[src/rtl/shift_serializer8.sv]
// shift_serializer8 -- parallel-to-serial transmitter.
//
// Accepts one WIDTH-bit word per input valid/ready handshake and emits it one
// bit per accepted output beat, flagging the final bit with io_out_last.
// A new word can be taken on the last beat of the current one, so back-to-back
// words stream with no idle beat between them.
//
// Ports:
//   clk           in   clock, all state updates on the rising edge
//   reset         in   synchronous reset, active low
//   io_in_valid   in   parallel word offered
//   io_in_ready   out  word accepted this cycle (0 while reset is low)
//   io_in_bits    in   parallel word, WIDTH bits
//   io_out_valid  out  io_out_bit holds a valid beat
//   io_out_ready  in   downstream takes the current beat
//   io_out_bit    out  current serial bit
//   io_out_last   out  current bit is the final bit of the word
module shift_serializer8 #(
  parameter int WIDTH     = 8,
  parameter bit LSB_FIRST = 1'b1
) (
  input  logic             clk,
  input  logic             reset,
  input  logic             io_in_valid,
  output logic             io_in_ready,
  input  logic [WIDTH-1:0] io_in_bits,
  output logic             io_out_valid,
  input  logic             io_out_ready,
  output logic             io_out_bit,
  output logic             io_out_last
);

  localparam int CW = (WIDTH > 2) ? $clog2(WIDTH) : 1;

  typedef enum logic {
    IDLE  = 1'b0,
    SHIFT = 1'b1
  } state_t;

  state_t           state_q, state_d;
  logic [WIDTH-1:0] shreg_q, shreg_d;
  logic [CW-1:0]    cnt_q, cnt_d;

  logic             in_fire;
  logic             out_fire;
  logic [WIDTH-1:0] shreg_shifted;

  assign io_out_valid = (state_q == SHIFT);
  assign io_out_bit   = LSB_FIRST ? shreg_q[0] : shreg_q[WIDTH-1];
  assign io_out_last  = (state_q == SHIFT) && (cnt_q == CW'(WIDTH - 1));

  // Ready is combinational on io_out_ready so the next word can be captured
  // in the same cycle the last bit of the current word is consumed.
  assign io_in_ready  = reset && ((state_q == IDLE) || (io_out_last && io_out_ready));

  assign in_fire  = io_in_valid && io_in_ready;
  assign out_fire = io_out_valid && io_out_ready;

  // Move the next bit toward the output end, zero filling behind it.
  assign shreg_shifted = LSB_FIRST ? {1'b0, shreg_q[WIDTH-1:1]}
                                   : {shreg_q[WIDTH-2:0], 1'b0};

  always_comb begin
    state_d = state_q;
    shreg_d = shreg_q;
    cnt_d   = cnt_q;
    case (state_q)
      IDLE: begin
        if (in_fire) begin
          shreg_d = io_in_bits;
          cnt_d   = '0;
          state_d = SHIFT;
        end
      end
      SHIFT: begin
        if (out_fire) begin
          if (io_out_last) begin
            if (in_fire) begin
              shreg_d = io_in_bits;
              cnt_d   = '0;
              state_d = SHIFT;
            end else begin
              // Clearing the register keeps io_out_bit at 0 while idle.
              shreg_d = '0;
              cnt_d   = '0;
              state_d = IDLE;
            end
          end else begin
            shreg_d = shreg_shifted;
            cnt_d   = cnt_q + CW'(1);
          end
        end
      end
      default: begin
        state_d = IDLE;
        shreg_d = '0;
        cnt_d   = '0;
      end
    endcase
  end

  always_ff @(posedge clk) begin
    if (!reset) begin
      state_q <= IDLE;
      shreg_q <= '0;
      cnt_q   <= '0;
    end else begin
      state_q <= state_d;
      shreg_q <= shreg_d;
      cnt_q   <= cnt_d;
    end
  end

endmodule

[config.mk]
export PLATFORM = asap7
export DESIGN_NAME = shift_serializer8
export DESIGN_NICKNAME = d
export VERILOG_FILES = /design/src/rtl/shift_serializer8.sv
export SDC_FILE = /design/constraint.sdc
export NUM_CORES = 1
export LEC_CHECK = 0
export BUFFER_PORTS_ARGS = -buffer_cell BUFx2_ASAP7_75t_R
export CORE_AREA = 1 1 5.5 5.7
export CORNER = TC
export CTS_CLUSTER_SIZE = 24
export DETAILED_ROUTE_END_ITERATION = 12
export DIE_AREA = 0 0 6.5 6.7
export MAX_ROUTING_LAYER = M5
export PLACE_DENSITY = 0.72
export SLEW_MARGIN = 10
export SYNTH_ARGS = -nofsm -noshare
export SYNTH_HDL_FRONTEND = slang
export SYNTH_SLANG_ARGS = --single-unit
[constraint.sdc]
# times in ps, capacitances in fF
create_clock -name clk -period 180 [get_ports clk]
set_input_delay 27 -clock clk [delete_from_list [all_inputs] [get_ports clk]]
set_output_delay 27 -clock clk [all_outputs]
set_load 2 [all_outputs]
[asap7_excerpts/config.mk]
# Some lines of asap7/config.mk
# The design's config.mk overrides what is set with ?=.
export DONT_USE_CELLS          = *x1p*_ASAP7* *xp*_ASAP7*
export DONT_USE_CELLS          += SDF* ICG*
export MIN_ROUTING_LAYER       ?= M2
export MIN_CLK_ROUTING_LAYER   ?= M4
export MAX_ROUTING_LAYER       ?= M7
[asap7_excerpts/tech.lef]
# Some lines of asap7/lef/asap7_tech_1x_201209.lef
LAYER M1
  TYPE ROUTING ;
  DIRECTION VERTICAL ;
  PITCH 0.036 ;
  WIDTH 0.018 ;
END M1
LAYER M2
  TYPE ROUTING ;
  DIRECTION HORIZONTAL ;
  WIDTH 0.018 ;
  PITCH 0.045 0.036 ;
END M2
LAYER M3
  TYPE ROUTING ;
  DIRECTION VERTICAL ;
  PITCH 0.036 ;
  WIDTH 0.018 ;
END M3
LAYER M4
  TYPE ROUTING ;
  DIRECTION HORIZONTAL ;
  PITCH 0.048 ;
  WIDTH 0.024 ;
END M4
LAYER M5
  TYPE ROUTING ;
  DIRECTION VERTICAL ;
  PITCH 0.048 ;
  WIDTH 0.024 ;
END M5
LAYER M6
  TYPE ROUTING ;
  DIRECTION HORIZONTAL ;
  PITCH 0.064 ;
  WIDTH 0.032 ;
END M6
LAYER M7
  TYPE ROUTING ;
  DIRECTION VERTICAL ;
  PITCH 0.064 ;
  WIDTH 0.032 ;
  TYPE ROUTING ;
  DIRECTION VERTICAL ;
END M7
# Some lines of asap7/lef/asap7sc7p5t_28_R_1x_220121a.lef
SITE asap7sc7p5t
  CLASS CORE ;
  SIZE 0.054 BY 0.270 ;
END asap7sc7p5t
[asap7_excerpts/setRC.tcl]
# Some lines of asap7/setRC.tcl
# kohm/um and fF/um, for estimates until the routed wires are extracted.
set_layer_rc -layer M2 -resistance 4.62311E-02 -capacitance 1.84542E-01
set_layer_rc -layer M3 -resistance 3.63251E-02 -capacitance 1.53955E-01
set_layer_rc -layer M4 -resistance 2.03083E-02 -capacitance 1.89434E-01
set_layer_rc -layer M5 -resistance 1.93005E-02 -capacitance 1.71593E-01
set_layer_rc -layer M6 -resistance 1.18619E-02 -capacitance 1.76146E-01
set_layer_rc -layer M7 -resistance 1.25311E-02 -capacitance 1.47030E-01
set_wire_rc -signal -resistance 3.23151E-02 -capacitance 1.73323E-01
set_wire_rc -clock -resistance 5.13971E-02 -capacitance 1.44549E-01
[asap7_excerpts/cells.lib]
/* Parts of the Liberty data used for synthesis and timing (excerpt, values as in the source).
   Cells: for some kinds of gate, the type with the most total area after synthesis of run 1. It
   also covers part of the worst setup path after layout of run 1. Some of that path's arcs have
   their delay table, with only the index points near the path's slews and loads. Further tables are
   examples, with their first few index points only. Units and nominal conditions, the same in each
   file, are given once. Everything else is left out. */
/* asap7/lib/NLDM/asap7sc7p5t_AO_RVT_TT_nldm_211120.lib.gz */
library (asap7sc7p5t_AO_RVT_TT_nldm_211120) {
  delay_model : table_lookup;
  capacitive_load_unit (1,ff);
  leakage_power_unit : "1pW";
  time_unit : "1ps";
  voltage_unit : "1V";
  nom_temperature : 25;
  nom_voltage : 0.7;
  operating_conditions (PVT_0P7V_25C) {
    process : 1;
    temperature : 25;
    voltage : 0.7;
  }
  power_lut_template (power_template_7x7_x1) {
    variable_1 : input_transition_time;
    variable_2 : total_output_net_capacitance;
  }
  cell (AO221x1_ASAP7_75t_R) {
    area : 0.1458;
    leakage_power () {
      value : 116.07;
    }
    pin (Y) {
      direction : output;
      function : "(A1 * A2) + (B1 * B2) + (C)";
      max_capacitance : 46.08;
      internal_power () {
        related_pin : "C";
        when : "(!A1 * !A2 * !B1 * !B2)";
        rise_power (power_template_7x7_x1) {
          index_1 ("5, 10, 20");
          index_2 ("0.72, 1.44");
          values ( \
            "0.0990244, 0.103006", \
            "0.0966452, 0.100456", \
            "0.0920174, 0.094723" \
          );
        }
      }
    }
    pin (A1) {
      direction : input;
      capacitance : 0.47191;
    }
    pin (A2) {
      direction : input;
      capacitance : 0.437606;
    }
    pin (B1) {
      direction : input;
      capacitance : 0.517836;
    }
    pin (B2) {
      direction : input;
      capacitance : 0.484954;
    }
    pin (C) {
      direction : input;
      capacitance : 0.481658;
    }
  }
}
/* asap7/lib/NLDM/asap7sc7p5t_INVBUF_RVT_TT_nldm_220122.lib.gz */
library (asap7sc7p5t_INVBUF_RVT_TT_nldm_211120) {
  lu_table_template (delay_template_7x7_x1) {
    variable_1 : input_net_transition;
    variable_2 : total_output_net_capacitance;
  }
  cell (BUFx3_ASAP7_75t_R) {
    area : 0.08748;
    pin (Y) {
      direction : output;
      function : "A";
      max_capacitance : 92.16;
      timing () {
        related_pin : "A";
        timing_sense : positive_unate;
        timing_type : combinational;
        cell_rise (delay_template_7x7_x1) {
          index_1 ("5, 10, 20, 40");
          index_2 ("1.44, 2.88, 5.76");
          values ( \
            "15.3359, 17.743, 21.9643", \
            "17.108, 19.5031, 23.7218", \
            "20.3993, 22.7706, 26.961", \
            "25.6271, 28.069, 32.3295" \
          );
        }
        cell_fall (delay_template_7x7_x1) {
          index_1 ("40, 80, 160");
          index_2 ("1.44, 2.88");
          values ( \
            "28.2286, 30.5576", \
            "36.802, 39.3076", \
            "48.5232, 51.374" \
          );
        }
      }
    }
    pin (A) {
      direction : input;
      capacitance : 0.62959;
    }
  }
  cell (BUFx6f_ASAP7_75t_R) {
    area : 0.1458;
    leakage_power () {
      value : 409.272;
    }
    pin (Y) {
      direction : output;
      function : "A";
      max_capacitance : 184.32;
    }
    pin (A) {
      direction : input;
      capacitance : 1.20287;
    }
  }
  cell (INVx1_ASAP7_75t_R) {
    area : 0.04374;
    leakage_power () {
      value : 51.1588;
    }
    pin (Y) {
      direction : output;
      function : "!A";
      max_capacitance : 46.08;
      timing () {
        related_pin : "A";
        timing_sense : negative_unate;
        timing_type : combinational;
        cell_rise (delay_template_7x7_x1) {
          index_1 ("10, 20");
          index_2 ("0.72, 1.44");
          values ( \
            "8.69936, 11.6159", \
            "11.5932, 15.2686" \
          );
        }
      }
    }
    pin (A) {
      direction : input;
      capacitance : 0.619928;
    }
  }
}
/* asap7/lib/NLDM/asap7sc7p5t_OA_RVT_TT_nldm_211120.lib.gz */
library (asap7sc7p5t_OA_RVT_TT_nldm_211120) {
  cell (OA211x2_ASAP7_75t_R) {
    area : 0.11664;
    leakage_power () {
      value : 158.446;
    }
    pin (Y) {
      direction : output;
      function : "(A1 * B * C) + (A2 * B * C)";
      max_capacitance : 92.16;
    }
    pin (A1) {
      direction : input;
      capacitance : 0.488092;
    }
    pin (A2) {
      direction : input;
      capacitance : 0.516908;
    }
    pin (B) {
      direction : input;
      capacitance : 0.393812;
    }
    pin (C) {
      direction : input;
      capacitance : 0.404454;
    }
  }
}
/* asap7/lib/NLDM/asap7sc7p5t_SEQ_RVT_TT_nldm_220123.lib */
library (asap7sc7p5t_SEQ_RVT_TT_nldm_220123) {
  lu_table_template (delay_template_7x7) {
    variable_1 : input_net_transition;
    variable_2 : total_output_net_capacitance;
  }
  power_lut_template (passive_power_template_7x1) {
    variable_1 : input_transition_time;
  }
  cell (DFFHQNx1_ASAP7_75t_R) {
    area : 0.2916;
    leakage_power () {
      value : 229.737;
    }
    pin (QN) {
      direction : output;
      function : "IQN";
      max_capacitance : 46.08;
      timing () {
        related_pin : "CLK";
        timing_sense : non_unate;
        timing_type : rising_edge;
        cell_fall (delay_template_7x7) {
          index_1 ("20, 40");
          index_2 ("1.44, 2.88, 5.76, 11.52");
          values ( \
            "55.6394, 63.9543, 76.3841, 97.0178", \
            "61.2689, 69.5821, 82.014, 102.663" \
          );
        }
      }
    }
    pin (CLK) {
      direction : input;
      capacitance : 0.474736;
      internal_power () {
        when : "(!D * !QN)";
        fall_power (passive_power_template_7x1) {
          index_1 ("5, 10");
          values ( \
            "0.573837, 0.570405" \
          );
        }
      }
    }
    pin (D) {
      direction : input;
      capacitance : 0.558822;
    }
    ff (IQN,IQNN) {
      clocked_on : "CLK";
      next_state : "!D";
    }
  }
}
/* asap7/lib/NLDM/asap7sc7p5t_SIMPLE_RVT_TT_nldm_211120.lib.gz */
library (asap7sc7p5t_SIMPLE_RVT_TT_nldm_211120) {
  lu_table_template (delay_template_7x7_x1) {
    variable_1 : input_net_transition;
    variable_2 : total_output_net_capacitance;
  }
  cell (OR4x2_ASAP7_75t_R) {
    area : 0.11664;
    pin (Y) {
      direction : output;
      function : "(A) + (B) + (C) + (D)";
      max_capacitance : 92.16;
      timing () {
        related_pin : "D";
        timing_sense : positive_unate;
        timing_type : combinational;
        cell_fall (delay_template_7x7_x1) {
          index_1 ("5, 10");
          index_2 ("1.44, 2.88");
          values ( \
            "45.4296, 50.1401", \
            "46.4845, 51.2015" \
          );
        }
      }
    }
    pin (A) {
      direction : input;
      capacitance : 0.594252;
    }
    pin (B) {
      direction : input;
      capacitance : 0.551577;
    }
    pin (C) {
      direction : input;
      capacitance : 0.548324;
    }
    pin (D) {
      direction : input;
      capacitance : 0.565738;
    }
  }
}
* Use of the excerpt's cells after synthesis of run 1
** Instances and area
- DFFHQNx1 :: count 12, total area 3.499 um2
- AO221x1 :: count 7, total area 1.021 um2
- OA211x2 :: count 7, total area 0.816 um2
- INVx1 :: count 12, total area 0.525 um2
- BUFx6f :: count 3, total area 0.437 um2
- OR4x2 :: count 2, total area 0.233 um2
- types not in the excerpt (14) :: count 25, total area 2.406 um2
- all cells :: count 68, total area 8.938 um2

* Slew, load and delay along the final worst setup path of run 1
Extracted parasitics: loads include the wires, and delays are computed at the effective capacitance, not at the whole load.
** Launch
- Kind :: reg-to-output
- Launch clock arrival :: 41.6 ps
** Arcs
- DFFHQNx1 :: pins CLK->QN, edge in and out rise->fall, wire delay to the input 0.0 ps, slew at the input 23.7 ps, fanout 2, output load 3.73 fF, arc delay 68.5 ps
- BUFx3 :: pins A->Y, edge in and out fall->fall, wire delay to the input 0.2 ps, slew at the input 41.6 ps, fanout 2, output load 1.54 fF, arc delay 28.7 ps
- OR4x2 :: pins D->Y, edge in and out fall->fall, wire delay to the input 0.1 ps, slew at the input 9.4 ps, fanout 1, output load 0.68 fF, arc delay 43.9 ps
- INVx1 :: pins A->Y, edge in and out fall->rise, wire delay to the input 0.1 ps, slew at the input 14.0 ps, fanout 1, output load 0.72 fF, arc delay 9.8 ps
- BUFx3 :: pins A->Y, edge in and out rise->rise, wire delay to the input 0.1 ps, slew at the input 10.7 ps, fanout 1, output load 2.18 fF, arc delay 18.5 ps
** End of the path
- Data arrival time :: 211.6 ps
- Data required time :: 153.0 ps
- Slack :: -58.6 ps

==> impl_metrics.yaml, run 1 <==
status:
  status: "complete, but fails checks"
  violations: "negative setup slack"
synth:
  ys_ff_latch: 12
  yosys.area.top_type_share: 0.3915
  async_flop_share: 0
  netlist_top_cells_count: "12 x DFFHQNx1, 12 x INVx1, 7 x AO221x1, 7 x OA211x2"
  synth_area_leader_cell: "DFFHQNx1"
  yosys_warnings: 1
  synth-main-ff-cell: "DFFHQNx1"
  ys_seq_area_frac: 0.3915
  yosysUniqueCellTypes: 20
  synth_cells: 68
  avgSynthCellArea_um2: 0.1314
  synth.cell_area_um2: 8.938
  netlist_top_cells_area: "DFFHQNx1 39%, AO221x1 11%, OA211x2 9.1%"
  syn_nets: 80
global_route:
  overflow: 0
  grt_max_degree: 12
  grt_pass1_wl_um: 348
  first_global_vias: 793
  grtUsageTotal: 0.08417
route:
  drtIter0Drc: 35
  drtPass1Iterations: 4
  vias: 798
  drc_errors: 0
  viasPerCell: 5.700
  drt.antenna.violating_nets: 0
  wl_um: 205
  routedWlPerCell_um: 1.464
placement:
  place_area_um2: 11.98
  place_congestion: 0.5137
  hpwl_um: 131.6
  place_ws_ps: -22.16
  port_buffers: 15
layout:
  nets: 119
  drive_gt1_frac: 0.5660
  syn_to_final_growth_pct: 55.29
  multi_input_area_um2: 4.826
  nFillCells: 100
  ff_latch_area_um2: 3.514
  fin_area_um2: 13.88
  insertedDiodeCount: 0
sta:
  setup_slack_ps: -58.64
  rsz0062_at_grt: "true"
  fmax_mhz: 4190
  fin_crit_ps: 238.6
  slew_viol_final: 0
  worst_slew_pin_slew_ps: 44.30
  hold_viol: 0
  skew_ps: 2.639
  fin_crit_sh: 1.326
  setup_viol: 14
  holdWs_ps: 14.12
  slew_headroom: 0.8616
worst_setup_path:
  crit_path_start_kind: "register"
  worstPathCellList: "BUFx3 -> OR4x2 -> INVx1 -> BUFx3"
  r2r-end: "shreg_q[7]"
  worst-path-buf-inv: 3
  cp.required_ps: 153
  cp_slowest_cell: "DFFHQNx1"
  r2r_start: "io_out_valid"
  cp_max_fo: 2
  cpMostUsedCell: "BUFx3"
  cp-end-kind: "output port"
  rrSetupSlack_ps: -33
  cp_data_arrival_time_ps: 212
  cpPeakStageDelay_ps: 68
  cp.depth: 4
  worstSetupPathType: "reg -> out"
  path_delay_family: "flip-flops"
  r2r_cells: 7
power:
  p_per_area_nw_per_um2: 14230
  peakVddDrop_mv: 5.403
  p_leak_uw: 0.01265
  finalPower_uw: 197.5
worst_hold_path:
  hold_depth: 2
  hold_end: "io_out_valid"
  hp-class: "in -> reg"
  min_from: "io_in_valid"
clocking:
  htree_levels: 1
  cts_max_path_buffers: 2
  cts.hold.buffers_added: 0
  cts_tree: "done"
  clockRootBuffer: "BUFx2"
  clk_pin_slew_ps: 24
  clk_latency_ps: 42
  clock-sinks: 12
  cts_buffers: 3
job:
  maxCapViolCount: 0
die:
  initial_core_util: 0.4398
  die_h_um: 6.700
  num_rows: 17
  dieArea_um2: 43.55
  io_pins: 16
  core_um2: 20.32
  die_w_um: 6.500
metrics by stage:
step / utilization / instances / setup TNS (ps)
after floorplan: - / 68 / -171.4
after global placement: 0.5897 / 126 / -210.0
after detailed placement: 0.5897 / 126 / -238.6
after CTS: 0.6743 / 138 / -425.5
after global routing: 0.6829 / 140 / -500.3
final: 0.6829 / 140 / -435.8
power by group:
| group | switching (µW) | internal, µW |
|---|---|---|
| logic | 25.3 | 33.4 |
| clock network | 26.9 | 22.5 |
| registers | 2.53 | 86.7 |
| total | 54.8 | 143 |
kinds of logic after synthesis:
| kind of cell | count (synthesis) | synth area share |
|---|---|---|
| AO/OA/AOI/OAI | 23 | 0.3100 |
| buffers and inverters | 17 | 0.1223 |
| AND/OR/NAND/NOR | 16 | 0.1762 |
| flip-flops | 12 | 0.3915 |
layout by cell type (no fill, tap or decap), types with 4 or more instances in the layout:
cell type,synthesis,routed
BUFx2,1,16
BUFx3,0,15
INVx1,12,12
DFFHQNx1,12,11
BUFx6f,3,10
AO221x1,7,7
OA211x2,7,7
AND3x1,4,4
flip-flops by register name, indices dropped and copies added, names as in the netlist:
register      cells
shreg_q           8
io_out_valid      1
cnt_q             3
area by class of cell:
cell class | count | share of cell area
Tap cell | 34 | 0.07143
Inverter | 13 | 0.04412
Timing Repair Buffer | 37 | 0.2626
Clock buffer | 4 | 0.02101
Sequential cell | 12 | 0.2532
Multi-Input combinational cell | 40 | 0.3477
worst max path at each step:
stage,startpoint,end,slack (ps)
global route,cnt_q[2],io_out_last,-62
floorplan,io_out_valid,shreg_q[5],-19
global placement,cnt_q[0],io_in_ready,-20
finish,cnt_q[2],io_out_last,-59
CTS,cnt_q[1],io_out_last,-57
detailed placement,io_out_valid,shreg_q[6],-22
per-layer routing:
layer / share of wire / track usage / vias to the layer above / wire (µm)
M4: 0.093 / 0.01555 / 13 / 19
M3: 0.49 / 0.1270 / 56 / 101
M5: 0.044 / 0.03385 / 0 / 9
M6: 0 / - / 0 / 0
M7: 0 / - / - / 0
M1: - / - / 323 / -
M2: 0.36 / 0.1394 / 406 / 73
timing repair:
action,4_1_cts,5_1_grt
gates resized for setup,18,0
setup buffers,7,2
setup endpoints to repair,15,14
gates cloned,1,0
pin swaps,7,3
Power figures use the tool's default switching activity.
==> run 2: changes to the inputs <==
--- a/config.mk
+++ b/config.mk
@@ -5,12 +5,13 @@
 export SDC_FILE = /design/constraint.sdc
 export NUM_CORES = 1
 export LEC_CHECK = 0
-export BUFFER_PORTS_ARGS = -buffer_cell BUFx2_ASAP7_75t_R
-export CORE_AREA = 1 1 5.5 5.7
+export ABC_AREA = 1
+export CORE_AREA = 0.8 0.8 5.6 5.8
 export CORNER = TC
 export CTS_CLUSTER_SIZE = 24
 export DETAILED_ROUTE_END_ITERATION = 12
-export DIE_AREA = 0 0 6.5 6.7
+export DIE_AREA = 0 0 6.4 6.6
+export DONT_BUFFER_PORTS = 1
 export MAX_ROUTING_LAYER = M5
 export PLACE_DENSITY = 0.72
 export SLEW_MARGIN = 10
==> impl_metrics.yaml, run 2 <==
die:
  core_um2: 23.09
  initial_core_util: 0.5057
  die_h_um: 6.600
  dieArea_um2: 42.24
  io_pins: 16
  num_rows: 18
  die_w_um: 6.400
route:
  drc_errors: 0
  route.m4.wl_um: 18
  drt.antenna.violating_nets: 0
  wl_m3_um: 98
  routedWlPerCell_um: 1.270
  wl_um: 202
  drtIter0Drc: 3
  top_layer: "M5"
  drtPass1Iterations: 2
  vias: 867
  viasPerCell: 5.453
  wl_m2_um: 76
synth:
  yosys_warnings: 1
  ys_seq_area_frac: 0.2996
  synth_area_leader_cell: "DFFHQNx1"
  yosysMostFrequentCell: "INVx1"
  async_flop_share: 0
  syn_nets: 111
  synth-main-ff-cell: "DFFHQNx1"
  ys_ff_latch: 12
  avgSynthCellArea_um2: 0.1180
  yosysUniqueCellTypes: 16
  yosys.area.top_type_share: 0.2996
  synth.cell_area_um2: 11.68
  netlist_top_cells_count: "19 x INVx1, 14 x AOI21x1, 13 x NOR2x1"
  synth_cells: 99
  netlist_top_cells_area: "DFFHQNx1 30%, AOI21x1 14%, NOR2x1 9.7%"
sta:
  fmax_mhz: 4525
  setup_viol: 14
  setup_slack_ps: -40.97
  skew_ps: 2.498
  worst_slew_pin_slew_ps: 58.20
  fin_crit_sh: 1.228
  hold_viol: 0
  slew_headroom: 0.8181
  fin_crit_ps: 221.0
  slew_viol_final: 0
  rsz0062_at_grt: "true"
worst_setup_path:
  r2r-end: "shreg_q[1]"
  cp.required_ps: 210
  rrSetupSlack_ps: -41
  crit_path_start_kind: "register"
  r2r_start: "cnt_q[1]"
  cp_max_fo: 6
  cp-end-kind: "register"
  worstSetupPathType: "reg -> reg"
  r2r_cells: 7
  cp_data_arrival_time_ps: 251
layout:
  final_cell_mix: "19 x INVx1, 14 x AOI21x1, 14 x BUFx3, 12 x DFFHQNx1, 10 x NOR2x1"
  layout_commonest_cell: "INVx1"
  drive_gt1_frac: 0.3252
  syn_to_final_growth_pct: 29.83
  insertedDiodeCount: 0
  largest-register: "shreg_q"
  largest_reg_flops: 8
  fin_util: 0.6566
  nets: 136
worst_hold_path:
  min_from: "io_in_bits[7]"
  hp-class: "in -> reg"
  hold_end: "shreg_q[7]"
  hold_depth: 3
power:
  p_per_area_nw_per_um2: 13320
  p_leak_uw: 0.01263
  peakVddDrop_mv: 4.951
  finalPower_uw: 202.0
global_route:
  grt_pass1_wl_um: 367
  grtUsageTotal: 0.08945
  overflow: 0
  grt_max_degree: 10
  first_global_vias: 917
placement:
  place_ws_ps: -47.39
  place_congestion: 0.5164
  port_buffers: 0
  hpwl_um: 156
clocking:
  cts_buffers: 3
  clk_pin_slew_ps: 24
  clock-sinks: 12
  cts_max_path_buffers: 2
  cts_tree: "done"
  htree_levels: 1
  clk_latency_ps: 42
  clockRootBuffer: "BUFx2"
status:
  violations: "negative setup slack"
  status: "complete, but fails checks"
job:
  maxCapViolCount: 0
run 2: critical path: stages (launching register included):
cell,delay (ps)
DFFHQNx1,61
NOR3x1,22
AOI21x1,20
NOR3x1,20
OAI21x1,30
BUFx6f,30
NOR3x1,14
NOR2x1,12
run 2: final cells by class:
class,instances,area [µm²]
Fill cell,124,7.932
Multi-Input combinational cell,62,7.042
Sequential cell,12,3.499
Timing Repair Buffer,24,2.245
Tap cell,36,1.050
Inverter,21,0.9914
Clock buffer,4,0.3353
run 2: logic make-up after synthesis:
kind of cell | count (synthesis) | synth area share
AOI/OAI and AO/OA | 26 | 0.2522
buffers and inverters | 25 | 0.1124
DFF | 12 | 0.2996
and+or+nand+nor | 36 | 0.3358
run 2: layer usage:
metal,vias to the layer above,GRT usage
M1,359,-
M4,14,0.02174
M5,0,0.03175
M2,438,0.1415
M7,-,-
M3,56,0.1395
M6,0,-
run 2: how the worst max path moves through the flow:
stage / startpoint / endpoint / cells past startpoint
after global placement: cnt_q[0] / shreg_q[1] / 7
final: cnt_q[1] / shreg_q[1] / 7
after global routing: cnt_q[1] / shreg_q[5] / 7
after floorplan: cnt_q[0] / shreg_q[1] / 7
after detailed placement: cnt_q[1] / cnt_q[2] / 8
after CTS: cnt_q[0] / io_out_last / 5
run 2: where the power goes:
| part | total, µW | switching (µW) | internal (µW) |
|---|---|---|---|
| sequential | 88.3 | 2.24 | 86.0 |
| combinational | 58.6 | 34.1 | 24.5 |
| clock | 55.1 | 27.9 | 27.2 |
| total | 202 | 64.2 | 138 |
run 2: repair_timing:
| action | CTS | global route |
|---|---|---|
| setup buffers | 3 | 1 |
| pin swaps | 2 | 1 |
| gates resized for setup | 8 | 1 |
| cloned | 1 | 0 |
| endpoints found under the setup margin | 14 | 15 |
| hold endpoints to repair | 11 | 0 |
| hold buffers | 5 | 0 |
run 2: stage by stage:
step           cells  cell area [µm²]  setup TNS, ps  hold slack (ps)
2_1_floorplan     99            11.68         -659.3            33.85
5_1_grt          159            15.16         -640.7            1.809
3_5_place_dp     145            13.71         -494.4            31.38
4_1_cts          158            15.02         -492.6            2.823
6_report         159            15.16         -507.1            3.304
3_3_place_gp     145            13.71         -470.0            31.18
==> run 3: changes to the inputs <==
--- a/config.mk
+++ b/config.mk
@@ -13,7 +13,7 @@
 export DIE_AREA = 0 0 6.4 6.6
 export DONT_BUFFER_PORTS = 1
 export MAX_ROUTING_LAYER = M5
-export PLACE_DENSITY = 0.72
+export PLACE_DENSITY = 0.69
 export SLEW_MARGIN = 10
 export SYNTH_ARGS = -nofsm -noshare
 export SYNTH_HDL_FRONTEND = slang
==> impl_metrics.yaml, run 3 (synthesis results as in run 2) <==
sta:
  worst_slew_pin_slew_ps: 58.57
  hold_viol: 0
  setup_slack_ps: -41.25
  fmax_mhz: 4520
  setup_viol: 14
  fin_crit_sh: 1.229
  holdWs_ps: 3.958
  slew_headroom: 0.8170
  slew_viol_final: 0
  rsz0062_at_grt: "true"
  skew_ps: 2.589
  fin_crit_ps: 221.2
clocking:
  clockRootBuffer: "BUFx2"
  cts_buffers: 3
  clock-sinks: 12
  cts_tree: "done"
  clk_latency_ps: 42
  clk_pin_slew_ps: 24
  htree_levels: 1
  cts_max_path_buffers: 2
global_route:
  first_global_vias: 895
  overflow: 0
  grtUsageTotal: 0.08962
  grt_pass1_wl_um: 365
  grt_max_degree: 10
power:
  p_int_uw: 142.5
  seqPwrFrac: 0.422
  p_comb_frac: 0.314
  peakVddDrop_mv: 4.668
  pwr-share-clk: 0.264
  power_switching_uw: 66.09
  p_per_area_nw_per_um2: 13110
  switching_share: 0.3168
  p_leak_uw: 0.01376
placement:
  place_area_um2: 13.88
  port_buffers: 0
  place_congestion: 0.5301
  hpwl_um: 155.2
  place_ws_ps: -45.74
worst_setup_path:
  cp_data_arrival_time_ps: 254
  cp.required_ps: 213
  worstSetupPathType: "reg -> reg"
  cp_max_fo: 7
  cp-end-kind: "register"
  crit_path_start_kind: "register"
die:
  num_rows: 18
  core_um2: 23.09
  die_h_um: 6.600
  initial_core_util: 0.5057
  dieArea_um2: 42.24
  io_pins: 16
  die_w_um: 6.400
status:
  status: "complete, but fails checks"
  violations: "negative setup slack"
route:
  vias: 881
  wl_m3_um: 105
  drtIter0Drc: 6
  routedWlPerCell_um: 1.317
  wl_m2_um: 86
  drt.antenna.violating_nets: 0
  drtPass1Iterations: 2
  wl_um: 216
  route.m4.wl_um: 15
  viasPerCell: 5.372
  drc_errors: 0
layout:
  insertedDiodeCount: 0
  nFillCells: 133
  drive_gt1_frac: 0.3594
  largest-register: "shreg_q"
  largest_reg_flops: 8
  layout_commonest_cell: "INVx1"
  syn_to_final_growth_pct: 36.20
  fin_area_um2: 15.91
  final_cell_mix: "19 x INVx1, 18 x BUFx3, 14 x AOI21x1, 12 x DFFHQNx1, 10 x NOR2x1"
  nets: 141
worst_hold_path:
  hp-class: "in -> reg"
job:
  maxCapViolCount: 0
## run 3: power groups by stage
stage	Combinational [µW]	Sequential (µW)	Clock [µW]
3_3_place_gp	52.4	91.5	0
3_5_place_dp	52.8	91.5	0
4_1_cts	61.9	88.0	55.8
5_1_grt	68.9	88.2	59.0
2_1_floorplan	43.6	91.4	0
6_report	65.6	88.0	55.1
## run 3: final cells by class
| cell class | instances | area, µm² | area share |
|---|---|---|---|
| clock buffer | 4 | 0.3353 | 0.02108 |
| inverter | 21 | 0.9914 | 0.06233 |
| multi-input combinational | 62 | 7.100 | 0.4464 |
| sequential | 12 | 3.499 | 0.2200 |
| tap | 36 | 1.050 | 0.06599 |
| timing repair buffer | 29 | 2.931 | 0.1842 |
## run 3: final timing paths
kind | depth (start not counted) | to | from | slack, ps
worst max-delay path | 8 | cnt_q[2] | cnt_q[0] | -41
worst min-delay path | 3 | shreg_q[7] | io_in_bits[7] | 4
worst max register to register | 8 | cnt_q[2] | cnt_q[0] | -41
worst min register to register | 3 | shreg_q[2] | shreg_q[2] | 68
## run 3: metal layers
layer,global-route usage,part of all wire
M7,-,0
M6,-,0
M5,0.03069,0.042
M4,0.01976,0.069
M3,0.1379,0.49
M2,0.1469,0.40
## run 3: repair_timing
action | in CTS | in global routing
gates resized for setup | 13 | 2
setup endpoints to repair | 14 | 15
pin swaps | 3 | 1
hold buffers | 5 | 0
hold endpoints to repair | 11 | 0
setup buffers | 4 | 4
## run 3: metrics by stage
stage / total power, µW / setup TNS (ps) / util / instances
after floorplan: 135.1 / -659.3 / - / 99
after global placement: 143.9 / -425.6 / 0.6010 / 147
after detailed placement: 144.3 / -459.6 / 0.6010 / 147
after CTS: 205.7 / -492.5 / 0.6686 / 160
after global routing: 216.2 / -638.2 / 0.6888 / 164
final: 208.6 / -517.7 / 0.6888 / 164
## run 3: worst max-delay path: stages (launching register included)
cell and delay [ps]:
DFFHQNx1 61, BUFx3 25, NOR2x2 12, NAND2x2 16
AOI21x1 17, NAND3x2 30, AO21x1 26, NAND2x1 11
NOR2x1 12
